**src/rtl/axis_tx_pkt_gen_pkg.sv**
```systemverilog
// Shared definitions for the AXI-Stream TX frame generator.
// Covers state encodings, length limits, the LFSR tap mask and the strobe/clamp/LFSR helpers.
package axis_tx_pkt_gen_pkg;

  localparam logic [2:0] ST_IDLE = 3'd0;
  localparam logic [2:0] ST_LOAD = 3'd1;
  localparam logic [2:0] ST_SEND = 3'd2;
  localparam logic [2:0] ST_GAP  = 3'd3;
  localparam logic [2:0] ST_DONE = 3'd4;

  typedef enum logic [2:0] {
    IDLE = ST_IDLE,
    LOAD = ST_LOAD,
    SEND = ST_SEND,
    GAP  = ST_GAP,
    DONE = ST_DONE
  } state_t;

  localparam logic [15:0] MIN_LEN   = 16'd60;
  localparam logic [15:0] MAX_LEN   = 16'd1514;
  localparam logic [15:0] ETHERTYPE = 16'h0800;

  // Galois right-shift mask for x^32 + x^22 + x^2 + x + 1
  localparam logic [31:0] LFSR_TAPS = 32'h8020_0003;

  function automatic logic [15:0] clamp_len(input logic [15:0] len);
    if (len < MIN_LEN)      return MIN_LEN;
    else if (len > MAX_LEN) return MAX_LEN;
    else                    return len;
  endfunction

  function automatic logic [7:0] last_strb(input logic [2:0] rem);
    return (rem == 3'd0) ? 8'hFF : 8'((9'h001 << rem) - 9'h001);
  endfunction

  function automatic logic [31:0] lfsr_step(input logic [31:0] s);
    return s[0] ? ((s >> 1) ^ LFSR_TAPS) : (s >> 1);
  endfunction

endpackage

```
**src/rtl/axis_tx_pkt_gen_if.sv**
```systemverilog
// TX client stream towards the LMAC (tx_axis_mac_*).
interface axis_tx_pkt_gen_if;
  logic [63:0] tx_axis_mac_tdata;
  logic        tx_axis_mac_tvalid;
  logic        tx_axis_mac_tlast;
  logic        tx_axis_mac_tuser;
  logic [7:0]  tx_axis_mac_tstrb;
  logic        tx_axis_mac_tready;

  modport master (
    output tx_axis_mac_tdata, tx_axis_mac_tvalid, tx_axis_mac_tlast,
    output tx_axis_mac_tuser, tx_axis_mac_tstrb,
    input  tx_axis_mac_tready
  );

  modport slave (
    input  tx_axis_mac_tdata, tx_axis_mac_tvalid, tx_axis_mac_tlast,
    input  tx_axis_mac_tuser, tx_axis_mac_tstrb,
    output tx_axis_mac_tready
  );
endinterface

```
**src/rtl/axis_tx_pkt_gen_lfsr32.sv**
```systemverilog
// lmac_lfsr32: 32-bit payload LFSR; presents two consecutive states and steps by two per enable.
module lmac_lfsr32
  import axis_tx_pkt_gen_pkg::*;
(
  input  logic        clk,
  input  logic        rst_n,
  input  logic        load,
  input  logic        en,
  input  logic [31:0] seed,
  output logic [31:0] word_lo,
  output logic [31:0] word_hi
);

  logic [31:0] lfsr_q, lfsr_d;

  assign word_lo = lfsr_q;
  assign word_hi = lfsr_step(lfsr_q);

  // All-zero state would lock the register, so a zero seed maps to 1
  always_comb begin
    lfsr_d = lfsr_q;
    if (load)    lfsr_d = (seed == '0) ? 32'h1 : seed;
    else if (en) lfsr_d = lfsr_step(word_hi);
  end

  always_ff @(posedge clk or negedge rst_n) begin
    if (!rst_n) lfsr_q <= 32'h1;
    else        lfsr_q <= lfsr_d;
  end

endmodule

```
**src/rtl/axis_tx_pkt_gen.sv**
```systemverilog
// AXI-Stream frame generator for the LMAC TX client port.
// Define AXIS_PKT_GEN_LFSR_EN for LFSR payload; otherwise payload is a seeded beat counter.
module axis_tx_pkt_gen
  import axis_tx_pkt_gen_pkg::*;
#(
  parameter int unsigned DATA_WIDTH = 64,
  parameter int unsigned LEN_WIDTH  = 16,
  parameter int unsigned IFG_WIDTH  = 8
) (
  input  logic                  clk,
  input  logic                  reset_,
  input  logic                  gen_en_wr,
  input  logic [LEN_WIDTH-1:0]  cfg_pkt_len,
  input  logic [LEN_WIDTH-1:0]  cfg_pkt_cnt,
  input  logic [IFG_WIDTH-1:0]  cfg_ifg,
  input  logic [31:0]           cfg_seed,
  axis_tx_pkt_gen_if.master     tx,
  output logic                  gen_busy,
  output logic                  gen_done,
  output logic [31:0]           pkt_sent_cnt
);

  state_t                 state_q, state_d;
  logic                   en_q;
  logic [LEN_WIDTH-1:0]   last_idx_q, last_idx_d;
  logic [2:0]             rem_q, rem_d;
  logic [LEN_WIDTH-1:0]   cnt_q, cnt_d;
  logic [IFG_WIDTH-1:0]   ifg_q, ifg_d;
  logic [IFG_WIDTH-1:0]   gap_q, gap_d;
  logic [31:0]            seed_q, seed_d;
  logic [LEN_WIDTH-1:0]   beat_q, beat_d;
  logic [LEN_WIDTH-1:0]   seq_q, seq_d;
  logic [31:0]            sent_q, sent_d;
  logic [15:0]            len_c;

  logic                   send;
  logic                   is_last;
  logic [7:0]             strb;
  logic [DATA_WIDTH-1:0]  byte_mask;
  logic [DATA_WIDTH-1:0]  payload;
  logic [DATA_WIDTH-1:0]  raw;

  assign send    = (state_q == SEND);
  assign is_last = (beat_q == last_idx_q);

`ifdef AXIS_PKT_GEN_LFSR_EN
  logic [31:0] lfsr_lo, lfsr_hi;

  lmac_lfsr32 u_lfsr (
    .clk     (clk),
    .rst_n   (reset_),
    .load    (state_q == LOAD),
    .en      (send && tx.tx_axis_mac_tready && (beat_q != '0)),
    .seed    (cfg_seed),
    .word_lo (lfsr_lo),
    .word_hi (lfsr_hi)
  );

  assign payload = {lfsr_hi, lfsr_lo};
`else
  logic [31:0] word;

  assign word    = seed_q + 32'(beat_q);
  assign payload = {word, word};
`endif

  always_comb begin
    state_d    = state_q;
    last_idx_d = last_idx_q;
    rem_d      = rem_q;
    cnt_d      = cnt_q;
    ifg_d      = ifg_q;
    gap_d      = gap_q;
    seed_d     = seed_q;
    beat_d     = beat_q;
    seq_d      = seq_q;
    sent_d     = sent_q;
    len_c      = clamp_len(cfg_pkt_len);
    unique case (state_q)
      IDLE: if (gen_en_wr && !en_q) state_d = LOAD;
      LOAD: begin
        last_idx_d = ((len_c + 16'd7) >> 3) - 16'd1;
        rem_d      = len_c[2:0];
        cnt_d      = cfg_pkt_cnt;
        ifg_d      = cfg_ifg;
        seed_d     = cfg_seed;
        beat_d     = '0;
        seq_d      = '0;
        state_d    = SEND;
      end
      SEND: if (tx.tx_axis_mac_tready) begin
        if (is_last) begin
          beat_d = '0;
          seq_d  = seq_q + 1'b1;
          sent_d = sent_q + 1'b1;
          // Run completion wins over enable drop, which wins over the gap
          if ((cnt_q != '0) && (seq_d == cnt_q)) state_d = DONE;
          else if (!gen_en_wr)                   state_d = IDLE;
          else if (ifg_q != '0) begin
            state_d = GAP;
            gap_d   = ifg_q;
          end
        end else begin
          beat_d = beat_q + 1'b1;
        end
      end
      GAP: begin
        if (!gen_en_wr)                     state_d = IDLE;
        else if (gap_q == IFG_WIDTH'(1))    state_d = SEND;
        else                                gap_d   = gap_q - 1'b1;
      end
      DONE: if (!gen_en_wr) state_d = IDLE;
      default: state_d = IDLE;
    endcase
  end

  always_comb begin
    strb = is_last ? last_strb(rem_q) : 8'hFF;
    for (int unsigned i = 0; i < 8; i++) byte_mask[i*8 +: 8] = {8{strb[i]}};
    raw = (beat_q == '0) ? {ETHERTYPE, seq_q[15:0], seed_q} : payload;
  end

  assign tx.tx_axis_mac_tvalid = send;
  assign tx.tx_axis_mac_tdata  = send ? (raw & byte_mask) : '0;
  assign tx.tx_axis_mac_tstrb  = send ? strb : '0;
  assign tx.tx_axis_mac_tlast  = send && is_last;
  assign tx.tx_axis_mac_tuser  = 1'b0;

  assign gen_busy     = (state_q == LOAD) || send || (state_q == GAP);
  assign gen_done     = (state_q == DONE);
  assign pkt_sent_cnt = sent_q;

  always_ff @(posedge clk or negedge reset_) begin
    if (!reset_) begin
      state_q    <= IDLE;
      en_q       <= 1'b0;
      last_idx_q <= '0;
      rem_q      <= '0;
      cnt_q      <= '0;
      ifg_q      <= '0;
      gap_q      <= '0;
      seed_q     <= '0;
      beat_q     <= '0;
      seq_q      <= '0;
      sent_q     <= '0;
    end else begin
      state_q    <= state_d;
      en_q       <= gen_en_wr;
      last_idx_q <= last_idx_d;
      rem_q      <= rem_d;
      cnt_q      <= cnt_d;
      ifg_q      <= ifg_d;
      gap_q      <= gap_d;
      seed_q     <= seed_d;
      beat_q     <= beat_d;
      seq_q      <= seq_d;
      sent_q     <= sent_d;
    end
  end

endmodule

```
**src/flat_wrapper.sv**
```systemverilog
// flat-port wrapper written by rule: the top's interface ports become plain ports
module axis_tx_pkt_gen_flat import axis_tx_pkt_gen_pkg::*;
#(
  parameter int unsigned DATA_WIDTH = 64,
  parameter int unsigned LEN_WIDTH  = 16,
  parameter int unsigned IFG_WIDTH  = 8
)
  (clk, reset_, gen_en_wr, cfg_pkt_len, cfg_pkt_cnt, cfg_ifg, cfg_seed, gen_busy, gen_done, pkt_sent_cnt, tx_tx_axis_mac_tdata, tx_tx_axis_mac_tvalid, tx_tx_axis_mac_tlast, tx_tx_axis_mac_tuser, tx_tx_axis_mac_tstrb, tx_tx_axis_mac_tready);
  axis_tx_pkt_gen_if tx_i ();
  input  logic clk;
  input  logic reset_;
  input  logic gen_en_wr;
  input  logic [LEN_WIDTH-1:0] cfg_pkt_len;
  input  logic [LEN_WIDTH-1:0] cfg_pkt_cnt;
  input  logic [IFG_WIDTH-1:0] cfg_ifg;
  input  logic [31:0] cfg_seed;
  output logic gen_busy;
  output logic gen_done;
  output logic [31:0] pkt_sent_cnt;
  output wire logic [$bits(tx_i.tx_axis_mac_tdata)-1:0] tx_tx_axis_mac_tdata;
  output wire logic [$bits(tx_i.tx_axis_mac_tvalid)-1:0] tx_tx_axis_mac_tvalid;
  output wire logic [$bits(tx_i.tx_axis_mac_tlast)-1:0] tx_tx_axis_mac_tlast;
  output wire logic [$bits(tx_i.tx_axis_mac_tuser)-1:0] tx_tx_axis_mac_tuser;
  output wire logic [$bits(tx_i.tx_axis_mac_tstrb)-1:0] tx_tx_axis_mac_tstrb;
  input wire logic [$bits(tx_i.tx_axis_mac_tready)-1:0] tx_tx_axis_mac_tready;
  assign tx_tx_axis_mac_tdata = tx_i.tx_axis_mac_tdata;
  assign tx_tx_axis_mac_tvalid = tx_i.tx_axis_mac_tvalid;
  assign tx_tx_axis_mac_tlast = tx_i.tx_axis_mac_tlast;
  assign tx_tx_axis_mac_tuser = tx_i.tx_axis_mac_tuser;
  assign tx_tx_axis_mac_tstrb = tx_i.tx_axis_mac_tstrb;
  assign tx_i.tx_axis_mac_tready = tx_tx_axis_mac_tready;
  axis_tx_pkt_gen #(.DATA_WIDTH(DATA_WIDTH), .LEN_WIDTH(LEN_WIDTH), .IFG_WIDTH(IFG_WIDTH)) u_core (.clk(clk), .reset_(reset_), .gen_en_wr(gen_en_wr), .cfg_pkt_len(cfg_pkt_len), .cfg_pkt_cnt(cfg_pkt_cnt), .cfg_ifg(cfg_ifg), .cfg_seed(cfg_seed), .tx(tx_i), .gen_busy(gen_busy), .gen_done(gen_done), .pkt_sent_cnt(pkt_sent_cnt));
endmodule
```
**config.mk**
```make
export PLATFORM = ihp-sg13g2
export DESIGN_NAME = axis_tx_pkt_gen_flat
export DESIGN_NICKNAME = d
export VERILOG_FILES = /design/src/rtl/axis_tx_pkt_gen_pkg.sv /design/src/rtl/axis_tx_pkt_gen_if.sv /design/src/rtl/axis_tx_pkt_gen_lfsr32.sv /design/src/rtl/axis_tx_pkt_gen.sv /design/src/flat_wrapper.sv
export SDC_FILE = /design/constraint.sdc
export NUM_CORES = 1
export LEC_CHECK = 0
export ABC_CLOCK_PERIOD_IN_PS = 4600
export BUFFER_PORTS_ARGS = -buffer_cell sg13g2_buf_2
export CAP_MARGIN = 20
export CORE_UTILIZATION = 53
export CTS_BUF_LIST = sg13g2_buf_16
export DETAILED_ROUTE_END_ITERATION = 12
export HOLD_SLACK_MARGIN = 0.15
export PLACE_DENSITY = 0.77
export SKIP_CTS_REPAIR_TIMING = 1
export SYNTH_ARGS = -nofsm -noshare
export SYNTH_HDL_FRONTEND = slang
export SYNTH_SLANG_ARGS = --single-unit
```
**constraint.sdc**
```tcl
create_clock -name clk -period 4.6 [get_ports clk]
set_input_delay 0 -clock clk [delete_from_list [all_inputs] [get_ports clk]]
set_output_delay 0 -clock clk [all_outputs]
set_load 0.1 [all_outputs]
```
==> results of run 1 <==
layout make-up:
class / instances / area, um2
fill: 1384 / 9240
timing repair buffer: 329 / 3400
sequential: 143 / 7010
inverter: 49 / 267
multi-input combinational: 820 / 8740
clock inverter: 15 / 81.6
clock buffer: 49 / 2220
tie: 1 / 7.26
power by group:
group	total (W)	switching (W)	internal [W]
Combinational	0.00294	0.00208	0.000857
Sequential	0.00240	0.000252	0.00214
Clock	0.00210	0.000545	0.00155
Total	0.00743	0.00288	0.00455
worst max-delay path: stages, from the launching register on:
cell and delay (ns):
dfrbpq_1 0.25, and2_1 0.16, a221oi_1 0.13, o21ai_1 0.28, nand2_1 0.19, a221oi_1 0.26
a21o_1 0.19, a22oi_1 0.15, or4_1 0.29, buf_1 0.17, and4_1 0.13, nor4_1 0.21
buf_2 0.28
sequential cells by signal, summed over array words and instances (netlist names), 8 cells and up:
name	cells
u_core.ifg_q	8
u_core.beat_q	16
u_core.seed_q	32
u_core.cnt_q	16
u_core.seq_q	16
u_core.pkt_sent_cnt	32
u_core.last_idx_q	8
u_core.gap_q	8
per-stage QoR:
| stage | hold WS (ns) | total power (W) | cell area [um2] |
|---|---|---|---|
| floorplan | 0.0322 | 0.00464 | 16900 |
| global placement | 0.138 | 0.00522 | 18200 |
| detailed placement | 0.147 | 0.00527 | 18200 |
| CTS | -0.173 | 0.00739 | 20500 |
| global route | 0.156 | 0.00771 | 21700 |
| finish | 0.125 | 0.00743 | 21700 |
layer usage:
metal   vias up  global-route usage [%]  wire length, um
Metal3      234                    17.0            16900
Metal5        -                       0                5
Metal1     4453                       -                -
Metal4        2                   0.116             1390
Metal2     3978                    25.8            19600
worst min-delay path by stage:
| stage | startpoint | to | slack, ns |
|---|---|---|---|
| global route | cfg_pkt_len[10] | u_core.last_idx_q[4] | 0.16 |
| floorplan | gen_en_wr | u_core.en_q | 0.03 |
| CTS | gen_en_wr | u_core.en_q | -0.17 |
| global placement | gen_en_wr | u_core.en_q | 0.14 |
| finish | cfg_pkt_len[10] | u_core.last_idx_q[1] | 0.12 |
| detailed placement | gen_en_wr | u_core.en_q | 0.15 |
logic make-up after synthesis:
logic type | Yosys count | synth area share (%)
DFF | 143 | 41.5
buffers and inverters | 154 | 6.79
muxes | 81 | 8.70
AOI/OAI and AO/OA | 196 | 11.2
other | 1 | 0.0429
and+or+nand+nor | 440 | 23.0
xor gates and xnor gates | 103 | 8.85
cell usage in the layout, fill, tap and decap left out, drive strengths merged, types with 64 or more instances in the layout:
| cell | count |
|---|---|
| nor2 | 130 |
| dlygate4sd3 | 75 |
| inv | 64 |
| buf | 303 |
| mux2 | 81 |
| o21ai | 98 |
| xnor2 | 73 |
| a21oi | 64 |
| dfrbpq | 143 |
| nand2 | 90 |
==> out/qor.csv, run 1 <==
stage,metric,value,unit
outcome,status,"complete, but fails checks",
outcome,violations,fanout limit,
yosys,ys_seq_elements,143,
place,dpl.cell_count,1267,
yosys,yosys_warnings,1,
worst_hold_path,worst_hold_path.num_cells,5,
place,dp_hpwl,28300,um
sta,worst_slew_pin_slew,0.488,ns
clock_network,clkTransAtPathRegs,0.02,ns
sta,final.period_utilization,64.3,%
global_routing,grt_max_degree,17,
setup_path,worstSetupStartpointType,flip-flop,
sta,period_minus_slack,2.96,ns
floorplanning,dieArea,45600,um2
place,dp_slack,1.80,ns
floorplanning,dieHeight,214,um
place,io_buffers,183,
setup_path,crit_type,flip-flop to primary output,
yosys,synth_commonest_cells,"143 x dfrbpq_1, 129 x nor2_1, 98 x o21ai_1, 90 x nand2_1, 84 x buf_1",
setup_path,rrSetupSlack,1.76,ns
clock_network,tritoncts,done,
yosys,syn_area,16900,um2
sta,setup_tns,0,ns
power,power.density,342,nW/um2
floorplanning,nWellTaps,0,
setup_path,rr_worst_depth,10,
yosys,synth.distinct_cells,32,
floorplanning,ioPinCount,185,
setup_path,r2r_end,u_core.pkt_sent_cnt[31],
clock_network,clockBufferDepth,3,
setup_path,crit_arrival,2.96,ns
setup_path,crit_path_start,u_core.beat_q[0],
cells_and_area,antenna_cells,0,
yosys,seq_area_frac_synth,41.5,%
detailed_routing,vias,8667,
cells_and_area,areaGrowthSynthToFinish,28.5,%
yosys,synthFlopType,dfrbpq_1,
detailed_routing,viasPerCell,6.16,
yosys,synth_fp_nets,1194,
floorplanning,coreArea,31000,um2
sta,grt_setup_unrepaired,false,
global_routing,track_usage,10.5,%
cells_and_area,final_nets,1469,
clock_network,cts_root_buf,buf_16,
detailed_routing,initialDrtViolationCount,535,
setup_path,end_kind,primary output,
clock_network,insertion_delay,0.30,ns
yosys,synthCells,1118,
worst_hold_path,min-delay-path-class,primary input to flip-flop,
sta,fin_worst_skew,0.0206,ns
sta,hold_violations,0,
detailed_routing,antenna_left,0,
global_routing,grt_pass1_vias,8293,
flow_run,cap_violations,0,
power,p_leak,767,nW
yosys,ys_top_cells_by_area,"dfrbpq_1 41%, mux2_1 8.7%, xnor2_1 6.3%",
sta,setup_viol,0,
detailed_routing,drt_first_pass_iters,4,
setup_path,r2r_start,u_core.beat_q[9],
sta,drv_slew,0,
cells_and_area,stdcell_count,1406,
place,gp_congestion,0.557,
yosys,yosys.area.top_type,dfrbpq_1,
sta,max_freq,338,MHz
yosys,yosysMostFrequentCell,dfrbpq_1,
clock_network,numCtsBuffers,49,
global_routing,grt-ovfl-total,0,
cells_and_area,drive_gt1_share,16.9,%
setup_path,cp_data_required_time,4.60,ns
global_routing,antenna_found_initial,0,
power,ir_drop,4340,uV
cells_and_area,utilization,70.2,%
floorplanning,initial_utilization,54.6,%
floorplanning,dieWidth,214,um
sta,worst_slack,1.64,ns
clock_network,cts_sinks,143,
detailed_routing,drc,0,
sta,fanout_violations,1,
yosys,avgSynthCellArea,15.1,um2
setup_path,critPathCapture,tx_tx_axis_mac_tdata[59],
detailed_routing,wire_per_inst,27.0,um
floorplanning,rows,46,
detailed_routing,drt-total-wl,37900,um
global_routing,grt_pass1_wl,56100,um
setup_path,critPathMaxFanout,8,
sta,slew_headroom,80.5,%
yosys,synth.top_cell.area_share,41.5,%
clock_network,h-tree-depth,5,
(Power assumes the default switching activity.)
==> inputs of run 2 (changes only) <==
- ABC_CLOCK_PERIOD_IN_PS: 4600 -> 3000
- clock period: 4.6 -> 3 ns (I/O delays scaled with it)
==> out/qor.csv, run 2 (synthesis results as in run 1) <==
stage,metric,value,unit,change
floorplanning,rows,46,,unchanged
floorplanning,nWellTaps,0,,unchanged
global_routing,grt_max_degree,17,,unchanged
detailed_routing,drt_first_pass_iters,5,,was 4
cells_and_area,areaGrowthSynthToFinish,29.7,%,was 28.5%
sta,final.period_utilization,96.0,%,
global_routing,grt_pass1_vias,8403,,was 8293
detailed_routing,dr_wl_metal4,1320,um,was 1390 um
detailed_routing,wire_per_inst,26.9,um,was 27.0 um
cells_and_area,final_nets,1485,,was 1469
setup_path,cp_data_required_time,3.00,ns,was 4.60 ns
setup_path,end_kind,primary output,,unchanged
setup_path,worstSetupStartpointType,flip-flop,,unchanged
cells_and_area,utilization,70.8,%,was 70.2%
place,gp_congestion,0.554,,was 0.557
global_routing,grt.busiest_layer,Metal2,,unchanged
setup_path,critPathMaxFanout,8,,unchanged
detailed_routing,viasPerCell,6.12,,was 6.16
sta,max_freq,347,MHz,
outcome,violations,fanout limit,,unchanged
sta,slew_headroom,78.7,%,was 80.5%
detailed_routing,wl_metal2,20100,um,was 19600 um
floorplanning,dieArea,45600,um2,unchanged
clock_network,cts_sinks,143,,unchanged
detailed_routing,antenna_left,0,,unchanged
place,dp_hpwl,28400,um,was 28300 um
global_routing,antenna_found_initial,0,,unchanged
global_routing,track_usage,10.6,%,was 10.5%
clock_network,h-tree-depth,5,,unchanged
setup_path,r2r_start,u_core.seq_q[0],,was u_core.beat_q[9]
sta,fanout_violations,1,,unchanged
detailed_routing,initialDrtViolationCount,616,,was 535
floorplanning,dieWidth,214,um,unchanged
sta,setup_viol,0,,unchanged
place,io_buffers,183,,unchanged
sta,period_minus_slack,2.88,ns,
sta,hold_violations,0,,unchanged
clock_network,tritoncts,done,,unchanged
cells_and_area,antenna_cells,0,,unchanged
setup_path,crit_type,flip-flop to primary output,,unchanged
global_routing,use_metal2,26.0,%,was 25.8%
sta,drv_slew,0,,unchanged
detailed_routing,drc,0,,unchanged
cells_and_area,stdcell_count,1422,,was 1406
cells_and_area,drive_gt1_share,17.2,%,was 16.9%
power,power.density,524,nW/um2,was 342 nW/um2
clock_network,insertion_delay,0.29,ns,was 0.30 ns
power,p_leak,748,nW,was 767 nW
setup_path,rr_worst_depth,11,,was 10
worst_hold_path,min-delay-path-class,primary input to flip-flop,,unchanged
floorplanning,coreArea,31000,um2,unchanged
sta,fin_worst_skew,0.0194,ns,was 0.0206 ns
outcome,status,"complete, but fails checks",,unchanged
detailed_routing,vias,8706,,was 8667
clock_network,cts_root_buf,buf_16,,unchanged
floorplanning,ioPinCount,185,,unchanged
global_routing,grt-ovfl-total,0,,unchanged
place,dpl.cell_count,1273,,was 1267
global_routing,use_metal4,0.155,%,was 0.116%
cells_and_area,final_cell_mix,"180 x buf_2, 143 x dfrbpq_1, 129 x nor2_1",,"was 183 x buf_2, 143 x dfrbpq_1, 129 x nor2_1"
power,ir_drop,10500,uV,was 4340 uV
detailed_routing,drt-total-wl,38300,um,was 37900 um
clock_network,clockBufferDepth,3,,unchanged
global_routing,grt_pass1_wl,56500,um,was 56100 um
sta,setup_tns,0,ns,unchanged
cells_and_area,mostFrequentLayoutCell,buf_2,,unchanged
global_routing,use_metal3,17.1,%,was 17.0%
worst_hold_path,hold_start,tx_tx_axis_mac_tready,,was cfg_pkt_len[10]
worst_hold_path,worst_hold_path.num_cells,4,,was 5
clock_network,clkTransAtPathRegs,0.02,ns,about the same
flow_run,cap_violations,0,,unchanged
clock_network,numCtsBuffers,49,,unchanged
place,dp_slack,0.436,ns,was 1.80 ns
sta,worst_slew_pin_slew,0.534,ns,was 0.488 ns
sta,worst_slack,0.119,ns,was 1.64 ns
floorplanning,initial_utilization,54.6,%,unchanged
setup_path,crit_arrival,2.88,ns,was 2.96 ns
detailed_routing,wl_metal3,16800,um,was 16900 um
floorplanning,dieHeight,214,um,unchanged
setup_path,crit_path_start,u_core.beat_q[0],,unchanged
run 2: area by class of cell:
type	count	area, um2
Clock buffer	49	2220
Timing Repair Buffer	345	3580
Sequential cell	143	7010
Clock inverter	15	81.6
Inverter	49	267
Multi-Input combinational cell	820	8760
Fill cell	1419	9040
Tie cell	1	7.26
run 2: worst max-delay path, cell delays in order, from the launching register on:
cell and delay [ns]:
dfrbpq_1 0.26, and2_1 0.16, a221oi_1 0.09, buf_2 0.12, o21ai_1 0.22, buf_1 0.13
a221oi_1 0.12, o21ai_1 0.12, a21o_1 0.18, a22oi_1 0.14, or4_1 0.31, buf_1 0.18
a21oi_1 0.16, mux2_1 0.20, buf_2 0.20
run 2: final timing paths:
kind	slack, ns	to
max in group asynchronous	1.76	u_core.seed_q[7]
worst min register to register	0.28	u_core.pkt_sent_cnt[31]
worst min-delay path	0.14	u_core.state_q[0]
worst max register to register	0.30	u_core.gap_q[6]
worst max-delay path	0.12	tx_tx_axis_mac_tdata[21]
min in group asynchronous	0.46	u_core.cnt_q[11]
run 2: power by group:
| part | internal (W) | total, W | switching [W] |
|---|---|---|---|
| logic | 0.00137 | 0.00458 | 0.00321 |
| registers | 0.00329 | 0.00370 | 0.000408 |
| clock network | 0.00238 | 0.00322 | 0.000841 |
run 2: per-stage QoR:
step | total power [W] | hold WS [ns] | instance area (um2)
6_report | 0.0115 | 0.144 | 21900
5_1_grt | 0.0119 | 0.155 | 21900
4_1_cts | 0.0113 | -0.176 | 20600
3_5_place_dp | 0.00810 | 0.144 | 18300
3_3_place_gp | 0.00803 | 0.141 | 18300
2_1_floorplan | 0.00711 | 0.0322 | 16900
run 2: per-layer routing:
| layer | share of wire (%) | vias up |
|---|---|---|
| Metal1 | - | 4459 |
| Metal2 | 52 | 3999 |
| Metal3 | 44 | 243 |
| Metal4 | 3.4 | 5 |
| Metal5 | 0.050 | - |
==> inputs of run 3 (changes only) <==
- REMOVE_ABC_BUFFERS: unset -> 1
==> out/qor.csv, run 3 (synthesis results as in run 1) <==
stage,metric,value,unit,change
clock_network,clockBufferDepth,3,,unchanged
cells_and_area,antenna_cells,0,,unchanged
detailed_routing,drt-total-wl,37800,um,was 38300 um
detailed_routing,antenna_left,0,,unchanged
sta,fanout_violations,1,,unchanged
sta,hold_ws,0.204,ns,was 0.144 ns
detailed_routing,dr_wl_metal4,1020,um,was 1320 um
place,gp_congestion,0.556,,was 0.554
power,power.density,522,nW/um2,was 524 nW/um2
setup_path,cp.depth,14,,unchanged
setup_path,slowest_stage,dfrbpq_1,,was or4_1
setup_path,critPathMaxFanout,8,,unchanged
sta,max_freq,356,MHz,was 347 MHz
setup_path,slowest_delay,0.27,ns,was 0.31 ns
global_routing,grt_max_degree,17,,unchanged
power,p_int,0.00701,W,was 0.00703 W
flow_run,cap_violations,0,,unchanged
detailed_routing,wl_metal3,16300,um,was 16800 um
clock_network,cts_root_buf,buf_16,,unchanged
global_routing,track_usage,10.4,%,was 10.6%
cells_and_area,stdcell_count,1420,,was 1422
setup_path,crit_type,flip-flop to primary output,,unchanged
worst_hold_path,worst_hold_path.num_cells,6,,was 4
floorplanning,dieHeight,214,um,unchanged
place,place_area,18200,um2,was 18300 um2
floorplanning,rows,46,,unchanged
outcome,status,"complete, but fails checks",,unchanged
power,ir_drop,12200,uV,was 10500 uV
setup_path,critPathCapture,tx_tx_axis_mac_tdata[55],,was tx_tx_axis_mac_tdata[21]
sta,setup_viol,0,,unchanged
detailed_routing,viasPerCell,6.14,,was 6.12
setup_path,r2r_end,u_core.pkt_sent_cnt[31],,was u_core.gap_q[6]
worst_hold_path,min-delay-path-class,primary input to flip-flop,,unchanged
cells_and_area,stdcell_area,21900,um2,about the same
power,switchingPower,0.00442,W,was 0.00446 W
setup_path,rr_worst_depth,10,,was 11
power,pwr-share-comb,39.7,%,was 39.9%
setup_path,rrSetupSlack,0.38,ns,was 0.30 ns
sta,worst_slew_pin_slew,0.450,ns,was 0.534 ns
sta,hold_violations,0,,unchanged
outcome,violations,fanout limit,,unchanged
global_routing,antenna_found_initial,0,,unchanged
cells_and_area,areaGrowthSynthToFinish,29.5,%,was 29.7%
sta,drv_slew,0,,unchanged
power,p_leak,756,nW,was 748 nW
sta,setup_tns,0,ns,unchanged
setup_path,crit_chain,and2_1 > a221oi_1 > o21ai_1 > buf_1 > a221oi_1 > buf_2 > o21ai_1 > a21o_1 > a22oi_1 > or4_1 > buf_1 > a21oi_1 > mux2_1 > buf_2,,was and2_1 > a221oi_1 > buf_2 > o21ai_1 > buf_1 > a221oi_1 > o21ai_1 > a21o_1 > a22oi_1 > or4_1 > buf_1 > a21oi_1 > mux2_1 > buf_2
global_routing,grt_pass1_vias,8340,,was 8403
setup_path,crit_arrival,2.81,ns,was 2.88 ns
setup_path,cp_data_required_time,3.00,ns,about the same
power,switching_share,38.7,%,was 38.8%
clock_network,insertion_delay,0.29,ns,about the same
setup_path,path_buf_inv,4,,unchanged
cells_and_area,final_cell_mix,"185 x buf_2, 143 x dfrbpq_1, 129 x nor2_1",,"was 180 x buf_2, 143 x dfrbpq_1, 129 x nor2_1"
cells_and_area,mostFrequentLayoutCell,buf_2,,unchanged
floorplanning,dieWidth,214,um,unchanged
detailed_routing,vias,8725,,was 8706
power,seqPwrFrac,32.3,%,was 32.1%
floorplanning,coreArea,31000,um2,unchanged
sta,slew_headroom,82.1,%,was 78.7%
floorplanning,initial_utilization,54.6,%,unchanged
cells_and_area,final_nets,1483,,was 1485
setup_path,worstSetupStartpointType,flip-flop,,unchanged
floorplanning,ioPinCount,185,,unchanged
sta,period_minus_slack,2.81,ns,was 2.88 ns
clock_network,numCtsBuffers,49,,unchanged
place,io_buffers,183,,unchanged
clock_network,cts_sinks,143,,unchanged
global_routing,grt_pass1_wl,55700,um,was 56500 um
power,clkPwrFrac,28.0,%,about the same
setup_path,crit_family,compound AO/OA/AOI/OAI gates,,unchanged
setup_path,end_kind,primary output,,unchanged
sta,final.period_utilization,93.7,%,was 96.0%
sta,fin_worst_skew,0.00661,ns,was 0.0194 ns
detailed_routing,initialDrtViolationCount,482,,was 616
place,dp_hpwl,28300,um,was 28400 um
detailed_routing,wire_per_inst,26.6,um,was 26.9 um
floorplanning,nWellTaps,0,,unchanged
detailed_routing,drc,0,,unchanged
cells_and_area,drive_gt1_share,17.1,%,was 17.2%
detailed_routing,wl_metal2,20400,um,was 20100 um
detailed_routing,drt_first_pass_iters,4,,was 5
global_routing,grt-ovfl-total,0,,unchanged
clock_network,tritoncts,done,,unchanged
clock_network,clkTransAtPathRegs,0.02,ns,about the same
setup_path,r2r_start,u_core.beat_q[5],,was u_core.seq_q[0]
floorplanning,dieArea,45600,um2,unchanged
clock_network,h-tree-depth,5,,unchanged
cells_and_area,n_fill_cell,1378,,was 1419
setup_path,crit_path_start,u_core.beat_q[0],,unchanged
place,dpl.cell_count,1268,,was 1273
## run 3: metal layers
metal	up-vias	GRT usage [%]	part of all wire (%)
Metal3	173	16.3	43
Metal5	-	0	0.098
Metal2	4078	26.4	54
Metal4	6	0	2.7
Metal1	4468	-	-
## run 3: area by class of cell
cell class / count / area [um2] / area share (%)
Inverter: 49 / 267 / 1.22
Sequential cell: 143 / 7010 / 32.0
Clock inverter: 15 / 81.6 / 0.373
Clock buffer: 49 / 2220 / 10.2
Timing Repair Buffer: 343 / 3560 / 16.2
Multi-Input combinational cell: 820 / 8750 / 40.0
Tie cell: 1 / 7.26 / 0.0332
## run 3: worst min-delay path by stage
stage	start	endpoint	slack [ns]
2_1_floorplan	gen_en_wr	u_core.en_q	0.03
3_3_place_gp	gen_en_wr	u_core.en_q	0.15
3_5_place_dp	gen_en_wr	u_core.en_q	0.14
4_1_cts	gen_en_wr	u_core.en_q	-0.16
5_1_grt	gen_en_wr	u_core.en_q	0.21
6_report	cfg_pkt_len[11]	u_core.last_idx_q[1]	0.20
## run 3: power groups by stage
stage | Sequential [W] | Clock, W | Combinational [W]
after floorplan | 0.00358 | 0 | 0.00343
after global routing | 0.00374 | 0.00332 | 0.00481
after CTS | 0.00368 | 0.00323 | 0.00443
after detailed placement | 0.00370 | 0 | 0.00440
after global placement | 0.00368 | 0 | 0.00435
final | 0.00369 | 0.00321 | 0.00454
## run 3: tightest hold or removal path, cell delays in order
cell	delay, ns
buf_2	0.05
nand2b_1	0.07
nor2_1	0.06
nand3_1	0.09
o21ai_1	0.07
mux2_1	0.12
## run 3: through the flow
stage | worst slack (ns) | utilization (%) | power [W]
6_report | 0.188 | 70.7 | 0.0114
5_1_grt | -0.0125 | 70.7 | 0.0119
4_1_cts | 0.134 | 66.3 | 0.0113
3_5_place_dp | 0.425 | 58.8 | 0.00810
3_3_place_gp | 0.472 | 58.8 | 0.00802
2_1_floorplan | -0.127 | - | 0.00701
